## src/rtl/fp_int2fp_pipe_pkg.sv

```systemverilog
// Shared FPU conversion definitions: rounding-mode encoding, format constant helpers
// and the per-stage control record used by the int-to-float pipeline.
package fp_int2fp_pipe_pkg;

  typedef enum logic [1:0] {
    RND_RNE = 2'b00,
    RND_RTZ = 2'b01,
    RND_RDN = 2'b10,
    RND_RUP = 2'b11
  } fp_rnd_mode_t;

  // Widest encoding the helpers can describe; callers slice down to their format.
  localparam int FP_MAX_WIDTH = 128;

  function automatic int fp_bias(input int exp_w);
    return (1 << (exp_w - 1)) - 1;
  endfunction

  // Magnitude bits (sign excluded) of +Inf: all-ones exponent, zero fraction.
  function automatic logic [FP_MAX_WIDTH-1:0] fp_inf_mag(input int exp_w, input int mant_w);
    logic [FP_MAX_WIDTH-1:0] r;
    r = '0;
    for (int i = 0; i < exp_w; i++) r[mant_w+i] = 1'b1;
    return r;
  endfunction

  // Magnitude bits of the largest finite value: exponent all-ones minus one, fraction all ones.
  function automatic logic [FP_MAX_WIDTH-1:0] fp_max_mag(input int exp_w, input int mant_w);
    logic [FP_MAX_WIDTH-1:0] r;
    r = fp_inf_mag(exp_w, mant_w);
    r[mant_w] = 1'b0;
    for (int i = 0; i < mant_w; i++) r[i] = 1'b1;
    return r;
  endfunction

  // Width-independent part of a pipeline slot; id, exponent and mantissa sit beside it
  // because their widths follow the instance parameters.
  typedef struct packed {
    logic         valid;
    logic         sign;
    logic         zero;
    fp_rnd_mode_t rnd;
  } fp_stage_ctl_t;

endpackage

```

## src/rtl/fp_int2fp_pipe_lzc.sv

```systemverilog
// Parametrised leading-zero counter; an all-zero input reports WIDTH.
module fp_lzc #(
  parameter  int WIDTH = 64,
  localparam int CW    = $clog2(WIDTH) + 1
) (
  input  logic [WIDTH-1:0] data,
  output logic [CW-1:0]    count
);

  logic found;

  always_comb begin
    count = CW'(WIDTH);
    found = 1'b0;
    for (int i = WIDTH - 1; i >= 0; i--) begin
      if (!found && data[i]) begin
        count = CW'(WIDTH - 1 - i);
        found = 1'b1;
      end
    end
  end

endmodule

```

## src/rtl/fp_int2fp_pipe.sv

```systemverilog
// Three-stage integer to IEEE-754 converter (capture, normalise, round/pack) with global stall.
// Optional macro FP_INT2FP_ROUND_MODE_EN adds a per-operation rnd_mode port; otherwise RNE only.
module fp_int2fp_pipe
  import fp_int2fp_pipe_pkg::*;
#(
  parameter  int INT_WIDTH  = 64,
  parameter  int EXP_WIDTH  = 11,
  parameter  int MANT_WIDTH = 52,
  parameter  int ID_WIDTH   = 6,
  localparam int FP_WIDTH   = 1 + EXP_WIDTH + MANT_WIDTH
) (
  input  logic                 clk,
  input  logic                 rst,
  input  logic                 stall,
  input  logic                 in_valid,
  input  logic                 in_signed,
  input  logic [ID_WIDTH-1:0]  in_id,
  input  logic [INT_WIDTH-1:0] op0,
`ifdef FP_INT2FP_ROUND_MODE_EN
  input  logic [1:0]           rnd_mode,
`endif
  output logic                 out_valid,
  output logic [ID_WIDTH-1:0]  out_id,
  output logic [FP_WIDTH-1:0]  res,
  output logic                 out_inexact,
  output logic                 out_overflow
);

  // Handshake: in_valid qualifies the operand only when stall is low; there is no ready.
  // out_valid marks a result for one enabled cycle and holds with everything else under stall.

  localparam int LZW = $clog2(INT_WIDTH) + 1;
  localparam int XW  = ((LZW > EXP_WIDTH) ? LZW : EXP_WIDTH) + 2;

  localparam logic [FP_MAX_WIDTH-1:0] INF_MAG = fp_inf_mag(EXP_WIDTH, MANT_WIDTH);
  localparam logic [FP_MAX_WIDTH-1:0] MAX_MAG = fp_max_mag(EXP_WIDTH, MANT_WIDTH);
  localparam logic [FP_WIDTH-2:0]     INF_BITS = INF_MAG[FP_WIDTH-2:0];
  localparam logic [FP_WIDTH-2:0]     MAX_BITS = MAX_MAG[FP_WIDTH-2:0];
  localparam logic [XW-1:0]           BIAS     = XW'(fp_bias(EXP_WIDTH));
  localparam logic [XW-1:0]           EXP_MAX  = XW'((1 << EXP_WIDTH) - 1);

  // ---------------- S1: capture sign and magnitude ----------------
  logic                 s1_valid;
  logic                 s1_sign;
  fp_rnd_mode_t         s1_rnd;
  logic [ID_WIDTH-1:0]  s1_id;
  logic [INT_WIDTH-1:0] s1_mag;

  logic                 op_neg;
  logic [INT_WIDTH-1:0] mag_d;
  fp_rnd_mode_t         rnd_d;

  always_comb begin
    op_neg = in_signed & op0[INT_WIDTH-1];
    // Negating the most negative value wraps to 2^(INT_WIDTH-1), the correct unsigned magnitude.
    mag_d  = op_neg ? (~op0 + INT_WIDTH'(1)) : op0;
`ifdef FP_INT2FP_ROUND_MODE_EN
    rnd_d  = fp_rnd_mode_t'(rnd_mode);
`else
    rnd_d  = RND_RNE;
`endif
  end

  always_ff @(posedge clk or posedge rst) begin
    if (rst) begin
      s1_valid <= 1'b0;
      s1_sign  <= 1'b0;
      s1_rnd   <= RND_RNE;
      s1_id    <= '0;
      s1_mag   <= '0;
    end else if (!stall) begin
      s1_valid <= in_valid;
      s1_sign  <= op_neg;
      s1_rnd   <= rnd_d;
      s1_id    <= in_id;
      s1_mag   <= mag_d;
    end
  end

  // ---------------- S2: normalise ----------------
  fp_stage_ctl_t        s2_ctl;
  logic [ID_WIDTH-1:0]  s2_id;
  logic [XW-1:0]        s2_exp;
  logic [INT_WIDTH-2:0] s2_tail;

  logic [LZW-1:0]       lz;
  logic [INT_WIDTH-1:0] norm_d;
  logic [XW-1:0]        exp_d;

  fp_lzc #(.WIDTH(INT_WIDTH)) u_lzc (
    .data  (s1_mag),
    .count (lz)
  );

  always_comb begin
    norm_d = s1_mag << lz;
    exp_d  = XW'(INT_WIDTH - 1) - XW'(lz);
  end

  always_ff @(posedge clk or posedge rst) begin
    if (rst) begin
      s2_ctl  <= '0;
      s2_id   <= '0;
      s2_exp  <= '0;
      s2_tail <= '0;
    end else if (!stall) begin
      s2_ctl.valid <= s1_valid;
      s2_ctl.sign  <= s1_sign;
      // After normalisation the top bit is clear only for a zero magnitude.
      s2_ctl.zero  <= ~norm_d[INT_WIDTH-1];
      s2_ctl.rnd   <= s1_rnd;
      s2_id        <= s1_id;
      s2_exp       <= exp_d;
      s2_tail      <= norm_d[INT_WIDTH-2:0];
    end
  end

  // ---------------- S3: round and pack ----------------
  logic [MANT_WIDTH-1:0] frac;
  logic                  guard;
  logic                  sticky;

  if (INT_WIDTH - 1 > MANT_WIDTH) begin : g_round
    localparam int GB = INT_WIDTH - 2 - MANT_WIDTH;
    assign frac  = s2_tail[INT_WIDTH-2 -: MANT_WIDTH];
    assign guard = s2_tail[GB];
    if (GB > 0) begin : g_sticky
      assign sticky = |s2_tail[GB-1:0];
    end else begin : g_no_sticky
      assign sticky = 1'b0;
    end
  end else begin : g_exact
    // Every integer fits the fraction, so nothing is ever dropped.
    assign frac   = MANT_WIDTH'(s2_tail) << (MANT_WIDTH - (INT_WIDTH - 1));
    assign guard  = 1'b0;
    assign sticky = 1'b0;
  end

  logic                  round_up;
  logic                  sat_max;
  logic [MANT_WIDTH:0]   mant_rnd;
  logic [XW-1:0]         biased;
  logic                  ovf;
  logic [FP_WIDTH-1:0]   res_d;
  logic                  inexact_d;

  always_comb begin
    round_up = 1'b0;
    sat_max  = 1'b0;
    case (s2_ctl.rnd)
      RND_RNE: round_up = guard & (sticky | frac[0]);
      RND_RTZ: begin
        round_up = 1'b0;
        sat_max  = 1'b1;
      end
      RND_RDN: begin
        round_up = s2_ctl.sign & (guard | sticky);
        sat_max  = ~s2_ctl.sign;
      end
      RND_RUP: begin
        round_up = ~s2_ctl.sign & (guard | sticky);
        sat_max  = s2_ctl.sign;
      end
    endcase

    // A carry out of the fraction leaves it zero and bumps the exponent.
    mant_rnd  = {1'b0, frac} + (MANT_WIDTH+1)'(round_up);
    biased    = s2_exp + XW'(mant_rnd[MANT_WIDTH]) + BIAS;
    ovf       = ~s2_ctl.zero & (biased >= EXP_MAX);
    inexact_d = ~s2_ctl.zero & (guard | sticky | ovf);

    if (s2_ctl.zero)
      res_d = '0;
    else if (ovf)
      res_d = {s2_ctl.sign, sat_max ? MAX_BITS : INF_BITS};
    else
      res_d = {s2_ctl.sign, biased[EXP_WIDTH-1:0], mant_rnd[MANT_WIDTH-1:0]};
  end

  always_ff @(posedge clk or posedge rst) begin
    if (rst) begin
      out_valid    <= 1'b0;
      out_id       <= '0;
      res          <= '0;
      out_inexact  <= 1'b0;
      out_overflow <= 1'b0;
    end else if (!stall) begin
      out_valid    <= s2_ctl.valid;
      out_id       <= s2_id;
      res          <= res_d;
      out_inexact  <= inexact_d;
      out_overflow <= ovf;
    end
  end

endmodule

```

## config.mk

```make
export PLATFORM = ihp-sg13g2
export DESIGN_NAME = fp_int2fp_pipe
export DESIGN_NICKNAME = d
export VERILOG_FILES = /design/src/rtl/fp_int2fp_pipe_pkg.sv /design/src/rtl/fp_int2fp_pipe_lzc.sv /design/src/rtl/fp_int2fp_pipe.sv
export SDC_FILE = /design/constraint.sdc
export NUM_CORES = 1
export LEC_CHECK = 0
export BUFFER_PORTS_ARGS = -buffer_cell sg13g2_buf_4
export CORE_ASPECT_RATIO = 1.5
export CORE_MARGIN = 35
export CORE_UTILIZATION = 40
export DETAILED_ROUTE_END_ITERATION = 6
export PLACE_DENSITY = 0.66
export SLEW_MARGIN = 20
export SYNTH_ARGS = -nofsm -noshare
export SYNTH_HDL_FRONTEND = slang
export SYNTH_SLANG_ARGS = --single-unit
```

## constraint.sdc

```tcl
create_clock -name clk -period 10.8 [get_ports clk]
set_clock_uncertainty 0.05 [all_clocks]
set_input_delay 1.62 -clock clk [delete_from_list [all_inputs] [get_ports clk]]
set_output_delay 1.62 -clock clk [all_outputs]
set_load 0.01 [all_outputs]
```

**Word-level counts from Yosys, hierarchy flattened**

Index checks and enable logic that the tools add are counted.

- Bits in registers: 230

- $add $sub $neg: 5
- $lt $le $gt $ge: 1
- Shifts and indexed selects: 1
- Mux-type cells: 130
- Bitwise gates (word level): 10
- Reductions and logical operators: 127

Operators by type and width:

| kind | number |
|---|---|
| two-way mux 7 bit | 64 |
| two-way mux 64 bit | 2 |
| adder 64 x 1 -> 64 bit, second input constant | 1 |
| inverter 64 bit | 1 |
| left shift 64 x 7 -> 64 bit | 1 |
| logical AND 1 bit | 63 |
| zero test 1 bit | 63 |
| two-way mux 1 bit | 63 |
| two-way mux 63 bit | 1 |
| adder 52 x 1 -> 53 bit | 1 |
| adder 13 x 1 -> 13 bit | 1 |
| adder 13 x 10 -> 13 bit, second input constant | 1 |
| >= comparator 13 x 11 -> 1 bit, second input constant | 1 |
| OR reduction 10 bit | 1 |
| subtractor 6 x 7 -> 8 bit, first input constant | 1 |
| AND 1 bit | 4 |
| bitwise OR 1 bit | 3 |
| inverter 1 bit | 2 |

**Logic depth before layout (Yosys ltp)**

Gate-level depths: netlist (run 1).

- Word-level depth: 192
- Gate-level depth with buffers: 20
- Gate-level depth less buffers: 12

**By module**

From an unflattened synthesis (run 1), not the netlist that was laid out.

- Cells, all modules: 1780
- Area, all modules: 27495.7 um2

By module, submodules not included:

| module | instances | cells an instance | area each (um2) |
|---|---|---|---|
| fp_int2fp_pipe | 1 | 1567 | 25501.9 |
| fp_lzc | 1 | 213 | 1993.8 |

**Worst setup path before layout (run 1)**

Ideal clock, no wire load.

- Kind: input-to-reg
- Start point: in op0[1]
- End point: reg s1_mag[33]
- Library setup time: 0.118 ns
- Data arrival time: 3.805 ns
- Path slack: 6.827 ns
- Stages on the path: 20
- Path through: buf_4 > or4_1 > buf_2 > nor4_2 > nand4_1 > buf_4 > nor4_2 > nand3b_1 > buf_4 > or3_1 > buf_2 > or3_1 > buf_2 > or4_1 > buf_4 > or4_1 > buf_1 > o21ai_1 > xnor2_1 > mux2_1

- Word-level cells in the longest chain between the ends: 3

Ends and longest elaborated chain:

| item | RTL line | source |
|---|---|---|
| start: declaration | fp_int2fp_pipe.sv:18 | `input logic [INT_WIDTH-1:0] op0,` |
| inverter 64 bit | fp_int2fp_pipe.sv:56 | `mag_d = op_neg ? (~op0 + INT_WIDTH'(1)) : op0;` |
| adder 64 x 1 -> 64 bit | fp_int2fp_pipe.sv:56 |  |
| two-way mux 64 bit | fp_int2fp_pipe.sv:56 |  |
| end signal: assignment | fp_int2fp_pipe.sv:76 | `s1_mag <= mag_d;` |
| end: declaration | fp_int2fp_pipe.sv:47 | `logic [INT_WIDTH-1:0] s1_mag;` |

No other way between the ends.
A chain may end at the register's enable or synchronous reset.

**Worst setup path after layout (run 1)**

- Start point: in op0[1]
- End point: reg s1_mag[62]

Same word-level chain as after synthesis.

==> impl_results.md, run 1 <==
* Status: completed
* Worst VDD drop at about 3.4 mV
* Multiplexer share of the synthesized area at 9.537%
* CTS H-tree depth at 2
* Pin count of the biggest net entering global routing at 9
* Compound-gate portion of the synthesized area at between 10% and 20%
* RSZ-0062 raised after global routing: no
* Setup crit start kind: input pin
* Power density cells at about 87 nW/um2
* DR iter-0 viols at 1201
* Vias post-DR at around 16000
* Data arrival, critical path at 4.42 ns
* Ys Warns at 1
* FF+latch area at 10780 um2
* Die W at 296.7 um
* Largest family of logic cells by synthesized area: simple AND/OR/NAND/NOR gates
* Commonest non-fill, non-tap cell in the layout: nand2_1
* Final Cycle Share at between 40% and 50%
* Worst Path Max Fanout at 8
* CTS tree: done
* Initial antenna violation count at 0
* Quantity of hold-fixing buffers added after cts at 0
* Tap cells at 0
* Total global routing overflow at 0
* Pre-antenna DRT Iters at 5
* Switch Pwr at 773.7 uW
* Post-DP HPWL at 62.31 mm
* Tmin final at 4.345 ns
* HP Class: reg2reg
* Min Hold Slack at about 0.24 ns
* Multi-input gate area at roughly 17000 um2
* Avg Inst Size Synth at 14.60 um2
* Int Pwr at 2.096 mW
* Root buf cell: buf_16
* CTS Sinks at 220
* # diodes at 0
* Sequential Power Share at approximately half
* CP most frequent cell: nor4_2
* Clk pwr share at 23.7%
* Area share of the largest cell type after synthesis at a little over a third
* Core box area at 76220 um2
* Top_reg_cell synth: dfrbpq_1
* Yosys reg bits at between 200 and 250
* Io pins at 148
* GRT Total Usage at 7.774%
* # setup viols final at 0
* Post-layout util at 43.33%
* Slew HR at 67.60%
* Remaining DRCs at 0
* Worst Max-Slew Pin Slew at 0.8124 ns
* Sw frac at a little over a quarter
* Post-synthesis net count at 2188
* Setup crit end kind: flop
* Comb pwr share at 27.3%
* Buffers added on ports at between 100 and 150
* Leakage at ~2900 nW
* Slowest CP cell: nor4_2
* Area Growth Syn to Fin at 7.071%
* Post-detailed-route wirelength per cell at 33.50 um
* Pins over their fanout limit at 0
* TritonCTS buffer count at 33
* Clk pin slew, worst setup/hold paths at 0.02 ns
* Initial Utilization at 40.47%
* Net count, final at 2300
* Cts repair resizes at 0
* Cell Area, Synth at 30840 um2
* Gpl congestion at around 0.60
* Yosys top cell by area: dfrbpq_1
* R2R Setup Slk at 6.86 ns
* Synth area leaders: dfrbpq_1, o21ai_1, mux2_1
* Max-cap viol count at 0
* Most frequent cells in the layout: nand2_1, o21ai_1, buf_1, dfrbpq_1, buf_4
* Die area at ~120000 um2
* Vias in the first global route at 15320
* Post-route ant nets at 0
* Global-route wire length before repair at 111.4 mm
* Post-CTS setup repair buffer count at 0
* Final-layout fill cell count at 4735
* Longest Clk Path Bufs at 3
* Register area share after synthesis at about a third
* Clock latency on the worst-skew pair at 0.26 ns
* Share of cells above drive strength 1 at under 10%
* Worst EP required at 10.87 ns
* Hold Violations, Final at 0
* WS Path Type: in2reg
* Max Fclk at 230.2 MHz
* Syn Inst Count at 2113
* XOR/XNOR share of the synthesized area at between 5 and 6%
* Crit-path cells: buf_4 > or4_1 > nor4_2 > nand4_1 > nor4_2 > nand3b_1 > or2_1 > nand3b_1 > or4_1 > nor4_2 > a21oi_1 > xnor2_1 > o21ai_1
* Simple-gate share of the synthesized area at a little over a fifth
* Slew Viols, Final at 0
* Die Y at 410.1 um
* Setup TNS at 0 ns
* DRT Wirelength at between 70 and 80 mm
* Vias per Instance at 7.195
* Max incr delay on CP at about 0.33 ns
* Cell Rows at 89
* Synth cell types at 41
==> through the flow <==
step	power [mW]	area, um2	cells	worst slack, ns
6_report	2.873	33020	2224	6.455
5_1_grt	2.994	33020	2224	6.188
4_1_cts	2.877	33020	2224	6.468
3_5_place_dp	2.195	31520	2190	6.177
3_3_place_gp	2.181	31520	2190	6.261
2_1_floorplan	1.968	30840	2113	5.198
==> power groups by stage <==
stage                     sequential [mW]  combinational [mW]  clock, mW
final                                1.41               0.784      0.681
after global routing                 1.43               0.855      0.714
after CTS                            1.41               0.780      0.686
after detailed placement             1.42               0.778          0
after global placement               1.41               0.770          0
after floorplan                      1.39               0.582          0
==> synth_stat cells, drive strengths merged, types with 56 or more instances <==
library cell  number
a21oi             86
a221oi            56
a22oi             71
buf              296
dfrbpq           220
inv               82
mux2             124
nand2            266
nand3             59
nor2             130
nor3              62
o21ai            261
xnor2             69
==> area by class of cell <==
cell class                      count  share of cell area [%]
Multi-Input combinational cell   1514                   50.02
Clock buffer                       33                   4.533
Inverter                           82                   1.352
Timing Repair Buffer              373                   11.41
Clock inverter                      1                 0.03297
Tie cell                            1                 0.02198
Sequential cell                   220                   32.64
==> worst max-delay path, delay by kind of cell <==
family,cells,cell delay (ns)
xor+xnor,1,0.13
buf+inv,1,0.07
simple gates,9,2.32
compound gates,2,0.26
==> registers in the layout (all words and copies together), names as in the netlist <==
signal       flops
s1_mag          64
s2_tail         63
res             62
s2_exp           7
out_id           6
s1_id            6
s2_id            6
s2_ctl           2
out_inexact      1
out_valid        1
s1_sign          1
s1_valid         1
==> logic make-up (layout without fill, tap and decap cells) <==
kind of cell    after synthesis  count (layout)
compound gates              506             506
xor+xnor                    119             119
buf+inv                     378             489
flops                       220             220
mux                         142             142
other cells                   1               1
simple gates                747             747
==> metal layers <==
metal / global-route usage (%) / up-vias / routed length [um]
Metal1: - / 7743 / -
Metal2: 20.62 / 7401 / 38040
Metal3: 10.60 / 839 / 28830
Metal4: 1.045 / 19 / 7555
Metal5: 0 / - / 78
==> final timing paths <==
path                            start          end  cells after the start
min in group asynchronous         rst   s1_mag[24]                      2
min reg2reg                s1_mag[30]   s1_mag[30]                      2
max in group asynchronous         rst      res[28]                      8
max                            op0[1]   s1_mag[62]                     13
max reg2reg                s1_mag[60]  s2_tail[59]                     16
min                        s1_mag[30]   s1_mag[30]                      2
Power figures use the tool's default switching activity.
==> run 2, diff against run 1 <==
Clock period 10.8 ns to 4.13 ns, I/O delays scaled along.
==> run 2 against run 1 <==
Non-clock buffer count rose by 6. Global-route usage rose by 0.097 points. Total power rose to 2.6 times the previous value. Largest power group unchanged.
==> impl_results.md, run 2 (synthesized netlist as in run 1, its figures left out) <==
* Worst VDD drop at 8.169 mV (was 3.406 mV)
* Vias post-DR at 15980 (was 16000)
* Setup crit end kind: flop (unchanged)
* DR iter-0 viols at 1287 (was 1201)
* R2R Setup Slk at 0.55 ns (was 6.86 ns)
* Worst EP required at 4.21 ns (was 10.87 ns)
* WS Path Type: reg2reg (was in2reg)
* DP Area at 31570 um2 (was 31520 um2)
* HP Class: reg2reg (unchanged)
* Tmin final at 3.585 ns
* Hold Violations, Final at 0 (unchanged)
* Data arrival, critical path at 3.66 ns (was 4.42 ns)
* Top reg by flops: s1_mag (unchanged)
* Clock latency on the worst-skew pair at 0.26 ns (about the same)
* Share of cells above drive strength 1 at 9.865% (was 9.622%)
* Buffers added on ports at 146 (unchanged)
* DR top layer: Metal5 (unchanged)
* Initial Utilization at 40.47% (unchanged)
* Vias in the first global route at 15550 (was 15320)
* Hold Path Sink: s1_sign (was s1_mag[30])
* Post-CTS setup repair buffer count at 0 (unchanged)
* Clk pin slew, worst setup/hold paths at 0.02 ns (about the same)
* Min-delay src: s1_sign (was s1_mag[30])
* RSZ-0062 raised after global routing: no (unchanged)
* Slew HR at 66.80% (was 67.60%)
* # setup viols final at 0 (unchanged)
* FF-to-FF Start: s1_mag[59] (was s1_mag[60])
* Die area at 121700 um2 (unchanged)
* Pins over their fanout limit at 0 (unchanged)
* Global-route wire length before repair at 113.0 mm (was 111.4 mm)
* Final Cycle Share at 86.79%
* FF-to-FF End: s2_tail[61] (was s2_tail[59])
* Cell Rows at 89 (unchanged)
* Core box area at 76220 um2 (unchanged)
* Post-detailed-route wirelength per cell at 33.59 um (was 33.50 um)
* Longest Clk Path Bufs at 3 (unchanged)
* Leakage at 2870 nW (was 2867 nW)
* CTS H-tree depth at 2 (unchanged)
* Area Growth Syn to Fin at 7.247% (was 7.071%)
* Post-route cell area at 33080 um2 (was 33020 um2)
* GRT Total Usage at 7.871% (was 7.774%)
* Commonest non-fill, non-tap cell in the layout: nand2_1 (unchanged)
* Die W at 296.7 um (unchanged)
* Worst Max-Slew Pin Slew at 0.8326 ns (was 0.8124 ns)
* Metal3 WL at 29.42 mm (was 28.83 mm)
* Die Y at 410.1 um (unchanged)
* Tap cells at 0 (unchanged)
* CTS tree: done (unchanged)
* # diodes at 0 (unchanged)
* Worst Reg-to-Reg Cells at 17 (was 16)
* Post-route ant nets at 0 (unchanged)
* Biggest regs: s1_mag x64, s2_tail x63, res x62 (unchanged)
* Cts repair resizes at 0 (unchanged)
* Max Fclk at approximately 280 MHz
* Pre-antenna DRT Iters at 5 (unchanged)
* TritonCTS buffer count at 33 (unchanged)
* Io pins at 148 (unchanged)
* Quantity of hold-fixing buffers added after cts at 0 (unchanged)
* Largest register FFs at 64 (unchanged)
* Max-cap viol count at 0 (unchanged)
* Initial antenna violation count at 0 (unchanged)
* Gpl congestion at 0.5937 (was 0.5968)
* Setup TNS at 0 ns (unchanged)
* Net count, final at 2306 (was 2300)
* Setup crit start kind: flop (was input pin)
* Hold path cells at 2 (unchanged)
* Post-DP HPWL at 62.48 mm (was 62.31 mm)
* Vias per Instance at 7.168 (was 7.195)
* Status: completed (unchanged)
* Root buf cell: buf_16 (unchanged)
* Worst Path Max Fanout at 8 (unchanged)
* Total global routing overflow at 0 (unchanged)
* Most frequent cells in the layout: nand2_1, o21ai_1, buf_1, dfrbpq_1, buf_4 (unchanged)
* Metal2 Wirelength at 38.36 mm (was 38.04 mm)
* Slew Viols, Final at 0 (unchanged)
* Power density cells at 227.1 nW/um2 (was 86.99 nW/um2)
* Pin count of the biggest net entering global routing at 9 (unchanged)
* Remaining DRCs at 0 (unchanged)
* WL Metal4 at 7.008 mm (was 7.555 mm)
* DRT Wirelength at 74.91 mm (was 74.50 mm)
* CTS Sinks at 220 (unchanged)
-- run 2: cell count changes in the layout (fill, tap and decap cells not counted) --
cell,before,now
buf_2,0,5
inv_2,0,1
buf_1,227,228
inv_1,82,81
-- run 2: critical path, cell delays in order, from the launching register on --
cell and delay (ns):
dfrbpq_1 0.17, buf_1 0.14, or4_1 0.26, nor4_1 0.51
buf_1 0.26, nand3_1 0.14, a21oi_1 0.14, nor4_1 0.19
nand2_1 0.07, buf_2 0.12, buf_1 0.17, buf_1 0.17
buf_1 0.18, a22oi_1 0.13, a221oi_1 0.35, a21oi_1 0.10
a221oi_1 0.15, a21o_1 0.14
-- run 2: how the worst max path moves through the flow --
stage,endpoint,start,slack (ns)
final,s2_tail[61],s1_mag[59],0.55
after global routing,s2_tail[61],s1_mag[57],0.29
after CTS,s2_tail[61],s1_mag[57],0.65
after detailed placement,s1_mag[62],op0[1],0.63
after global placement,s1_mag[58],op0[1],0.69
after floorplan,s1_mag[33],op0[1],1.16
-- run 2: layer usage --
layer | up-vias | track usage (%)
Metal1 | 7744 | -
Metal2 | 7442 | 20.72
Metal3 | 775 | 10.88
Metal4 | 23 | 1.027
Metal5 | - | 0
-- run 2: through the flow --
step	worst slack [ns]	power, mW	instances	hold slack (ns)	utilization, %
2_1_floorplan	1.157	5.120	2113	0.2176	-
3_3_place_gp	0.6941	5.710	2196	0.2282	41.42
3_5_place_dp	0.6267	5.742	2196	0.2338	41.42
4_1_cts	0.6507	7.528	2230	0.2423	43.40
5_1_grt	0.2898	7.841	2230	0.2500	43.40
6_report	0.5455	7.511	2230	0.2361	43.40
-- run 2: report_power, final --
part | internal, mW | switching (mW)
clock | 1.16 | 0.610
sequential | 3.43 | 0.254
combinational | 0.896 | 1.16
total | 5.49 | 2.02
-- run 2: area by class of cell --
cell class	count	area (um2)
fillers	4702	43140
inverters	82	448.2
repair buffers	379	3819
flip-flops and latches	220	10780
clock inverters	1	10.89
multi-input cells	1514	16520
clock buffers	33	1497
tie cells	1	7.258
==> run 3, diff against run 2 <==
Settings changed: RECOVER_POWER set to 100.
==> run 3 against run 2 <==
Final area decreased by 1.9%. Non-clock buffer count unchanged. Hold slack worse by 0.0041 ns. Clock-buffer cell count is the same. Core utilization shrank 0.83 points. Flip-flop and latch count stayed put. Sequential power about the same. Combinational power shrank 5%. Clock power about the same. Highest routed layer unchanged. Largest cell class unchanged. Critical path depth down 1. Critical endpoint is now s2_tail[57].
==> impl_results.md, run 3 (synthesized netlist as in run 1, its figures left out) <==
* Status: completed (unchanged)
* Die W at 296.7 um (unchanged)
* Setup TNS at 0 ns (unchanged)
* Worst VDD drop at 8.157 mV (was 8.169 mV)
* Setup crit end kind: flop (unchanged)
* # setup viols final at 0 (unchanged)
* Tap cells at 0 (unchanged)
* GRT Total Usage at 7.871% (unchanged)
* Power density cells at 228.0 nW/um2 (was 227.1 nW/um2)
* Pre-antenna DRT Iters at 7 (was 5)
* Cell Rows at 89 (unchanged)
* Longest Clk Path Bufs at 3 (unchanged)
* FF-to-FF End: s2_tail[57] (was s2_tail[61])
* Top reg by flops: s1_mag (unchanged)
* Global-route wire length before repair at 113.0 mm (unchanged)
* Largest register FFs at 64 (unchanged)
* WS Path Type: reg2reg (unchanged)
* Final Cycle Share at 90.27% (was 86.79%)
* Post-CTS setup repair buffer count at 0 (unchanged)
* Post-DP HPWL at 62.48 mm (unchanged)
* Slew Viols, Final at 0 (unchanged)
* Initial Utilization at 40.47% (unchanged)
* Biggest regs: s1_mag x64, s2_tail x63, res x62 (unchanged)
* Hold Violations, Final at 0 (unchanged)
* Max Fclk at 268.2 MHz (was 279.0 MHz)
* CP most frequent cell: buf_1 (unchanged)
* HP Class: reg2reg (unchanged)
* Worst EP required at 4.20 ns (was 4.21 ns)
* Vias in the first global route at 15550 (unchanged)
* Hold Path Sink: res[12] (was s1_sign)
* Vias per Instance at 7.140 (was 7.168)
* Quantity of hold-fixing buffers added after cts at 0 (unchanged)
* Data arrival, critical path at 3.80 ns (was 3.66 ns)
* Tmin final at 3.728 ns (was 3.585 ns)
* Crit path buffers/inverters at 5 (was 6)
* Vias post-DR at 15920 (was 15980)
* DRT Wirelength at 74.78 mm (was 74.91 mm)
* Area Growth Syn to Fin at 5.194% (was 7.247%)
* Hold path cells at 2 (unchanged)
* Buffers added on ports at 146 (unchanged)
* Pin count of the biggest net entering global routing at 9 (unchanged)
* Metal3 WL at 29.38 mm (was 29.42 mm)
* Max-cap viol count at 0 (unchanged)
* Clk pin slew, worst setup/hold paths at 0.02 ns (about the same)
* TritonCTS buffer count at 33 (unchanged)
* Total global routing overflow at 0 (unchanged)
* Die Y at 410.1 um (unchanged)
* Post-detailed-route wirelength per cell at 33.53 um (was 33.59 um)
* CTS Sinks at 220 (unchanged)
* R2R Setup Slk at 0.40 ns (was 0.55 ns)
* Metal2 Wirelength at 38.24 mm (was 38.36 mm)
* Post-route ant nets at 0 (unchanged)
* Max incr delay on CP at 0.49 ns (was 0.51 ns)
* Io pins at 148 (unchanged)
* Initial antenna violation count at 0 (unchanged)
* Clock latency on the worst-skew pair at 0.26 ns (about the same)
* Cts repair resizes at 0 (unchanged)
* FF-to-FF Start: s1_mag[59] (unchanged)
* CP delay by family, top: simple AND/OR/NAND/NOR gates (unchanged)
* Slew HR at 66.20% (was 66.80%)
* Crit-path cells: buf_1 > nor4_1 > nand4_1 > nor3_1 > buf_1 > a221oi_1 > nand3_1 > buf_1 > buf_1 > buf_1 > nor2_1 > and3_1 > a221oi_1 > mux2_1 > nand2b_1 > a22oi_1 (was buf_1 > or4_1 > nor4_1 > buf_1 > nand3_1 > a21oi_1 > nor4_1 > nand2_1 > buf_2 > buf_1 > buf_1 > buf_1 > a22oi_1 > a221oi_1 > a21oi_1 > a221oi_1 > a21o_1)
* Setup crit start kind: flop (unchanged)
* Slowest CP cell: nand4_1 (was nor4_1)
* Die area at 121700 um2 (unchanged)
* Worst Max-Slew Pin Slew at 0.8475 ns (was 0.8326 ns)
* DR iter-0 viols at 1380 (was 1287)
* CTS tree: done (unchanged)
* Share of cells above drive strength 1 at 5.785% (was 9.865%)
* # diodes at 0 (unchanged)
* Remaining DRCs at 0 (unchanged)
* Final-layout fill cell count at 4766 (was 4702)
* Core box area at 76220 um2 (unchanged)
* Fin worst setup slack at 0.4019 ns (was 0.5455 ns)
* RSZ-0062 raised after global routing: no (unchanged)
* CTS H-tree depth at 2 (unchanged)
* Worst Path Max Fanout at 8 (unchanged)
* Pins over their fanout limit at 0 (unchanged)
* WL Metal4 at 7.096 mm (was 7.008 mm)
* Commonest non-fill, non-tap cell in the layout: buf_1 (was nand2_1)
* Root buf cell: buf_16 (unchanged)
* Min-delay src: res[12] (was s1_sign)
* DR top layer: Metal5 (unchanged)
* Net count, final at 2306 (unchanged)
* Pre-CTS setup slack at 0.6267 ns (unchanged)
* Worst Reg-to-Reg Cells at 16 (was 17)
* Leakage at 2889 nW (was 2870 nW)
* Most frequent cells in the layout: buf_1, nand2_1, o21ai_1, dfrbpq_1, nor2_1 (was nand2_1, o21ai_1, buf_1, dfrbpq_1, buf_4)
* Gpl congestion at 0.5937 (unchanged)
[run 3: cell count changes in the layout (fill, tap and decap cells not counted), moves of 4 or more]
| cell | change |
|---|---|
| buf_4 | -75 |
| buf_1 | +76 |
| nor4_2 | -4 |
| nor3_1 | +4 |
| nor4_1 | +4 |
| nor3_2 | -4 |
[run 3: stage by stage]
step | hold WS [ns] | utilization (%) | total power [mW] | std cells | cell area, um2
floorplan | 0.2176 | - | 5.120 | 2113 | 30840
global placement | 0.2282 | 41.42 | 5.710 | 2196 | 31570
detailed placement | 0.2338 | 41.42 | 5.742 | 2196 | 31570
CTS | 0.2423 | 43.40 | 7.528 | 2230 | 33080
global route | 0.2498 | 42.57 | 7.727 | 2230 | 32450
finish | 0.2320 | 42.57 | 7.398 | 2230 | 32450
[run 3: worst max path at each step]
stage,cells after the start,endpoint,slack (ns),start
6_report,16,s2_tail[57],0.40,s1_mag[59]
4_1_cts,17,s2_tail[61],0.65,s1_mag[57]
5_1_grt,16,s2_tail[61],0.15,s1_mag[59]
3_3_place_gp,14,s1_mag[58],0.69,op0[1]
2_1_floorplan,20,s1_mag[33],1.16,op0[1]
3_5_place_dp,14,s1_mag[62],0.63,op0[1]
[run 3: where the power goes]
part	switching [mW]	total, mW	internal, mW
clock	0.610	1.78	1.16
combinational	1.15	1.95	0.796
sequential	0.244	3.67	3.43
total	2.01	7.40	5.39
[run 3: final cells by class]
cell class | count | area, um2 | area share [%]
Timing Repair Buffer | 379 | 3279 | 10.11
Multi-Input combinational cell | 1514 | 16430 | 50.63
Inverter | 82 | 446.3 | 1.376
Sequential cell | 220 | 10780 | 33.22
Clock inverter | 1 | 10.89 | 0.03355
Clock buffer | 33 | 1497 | 4.614
Tie cell | 1 | 7.258 | 0.02237
[run 3: worst min-delay path, stage by stage, from the launching register on]
cell and delay [ns]:
dfrbpq_1 0.17, nand2_1 0.04, o21ai_1 0.04
[run 3: routing by layer]
layer	up-vias	track usage [%]
Metal3	786	10.88
Metal4	24	1.027
Metal1	7739	-
Metal5	-	0
Metal2	7374	20.72
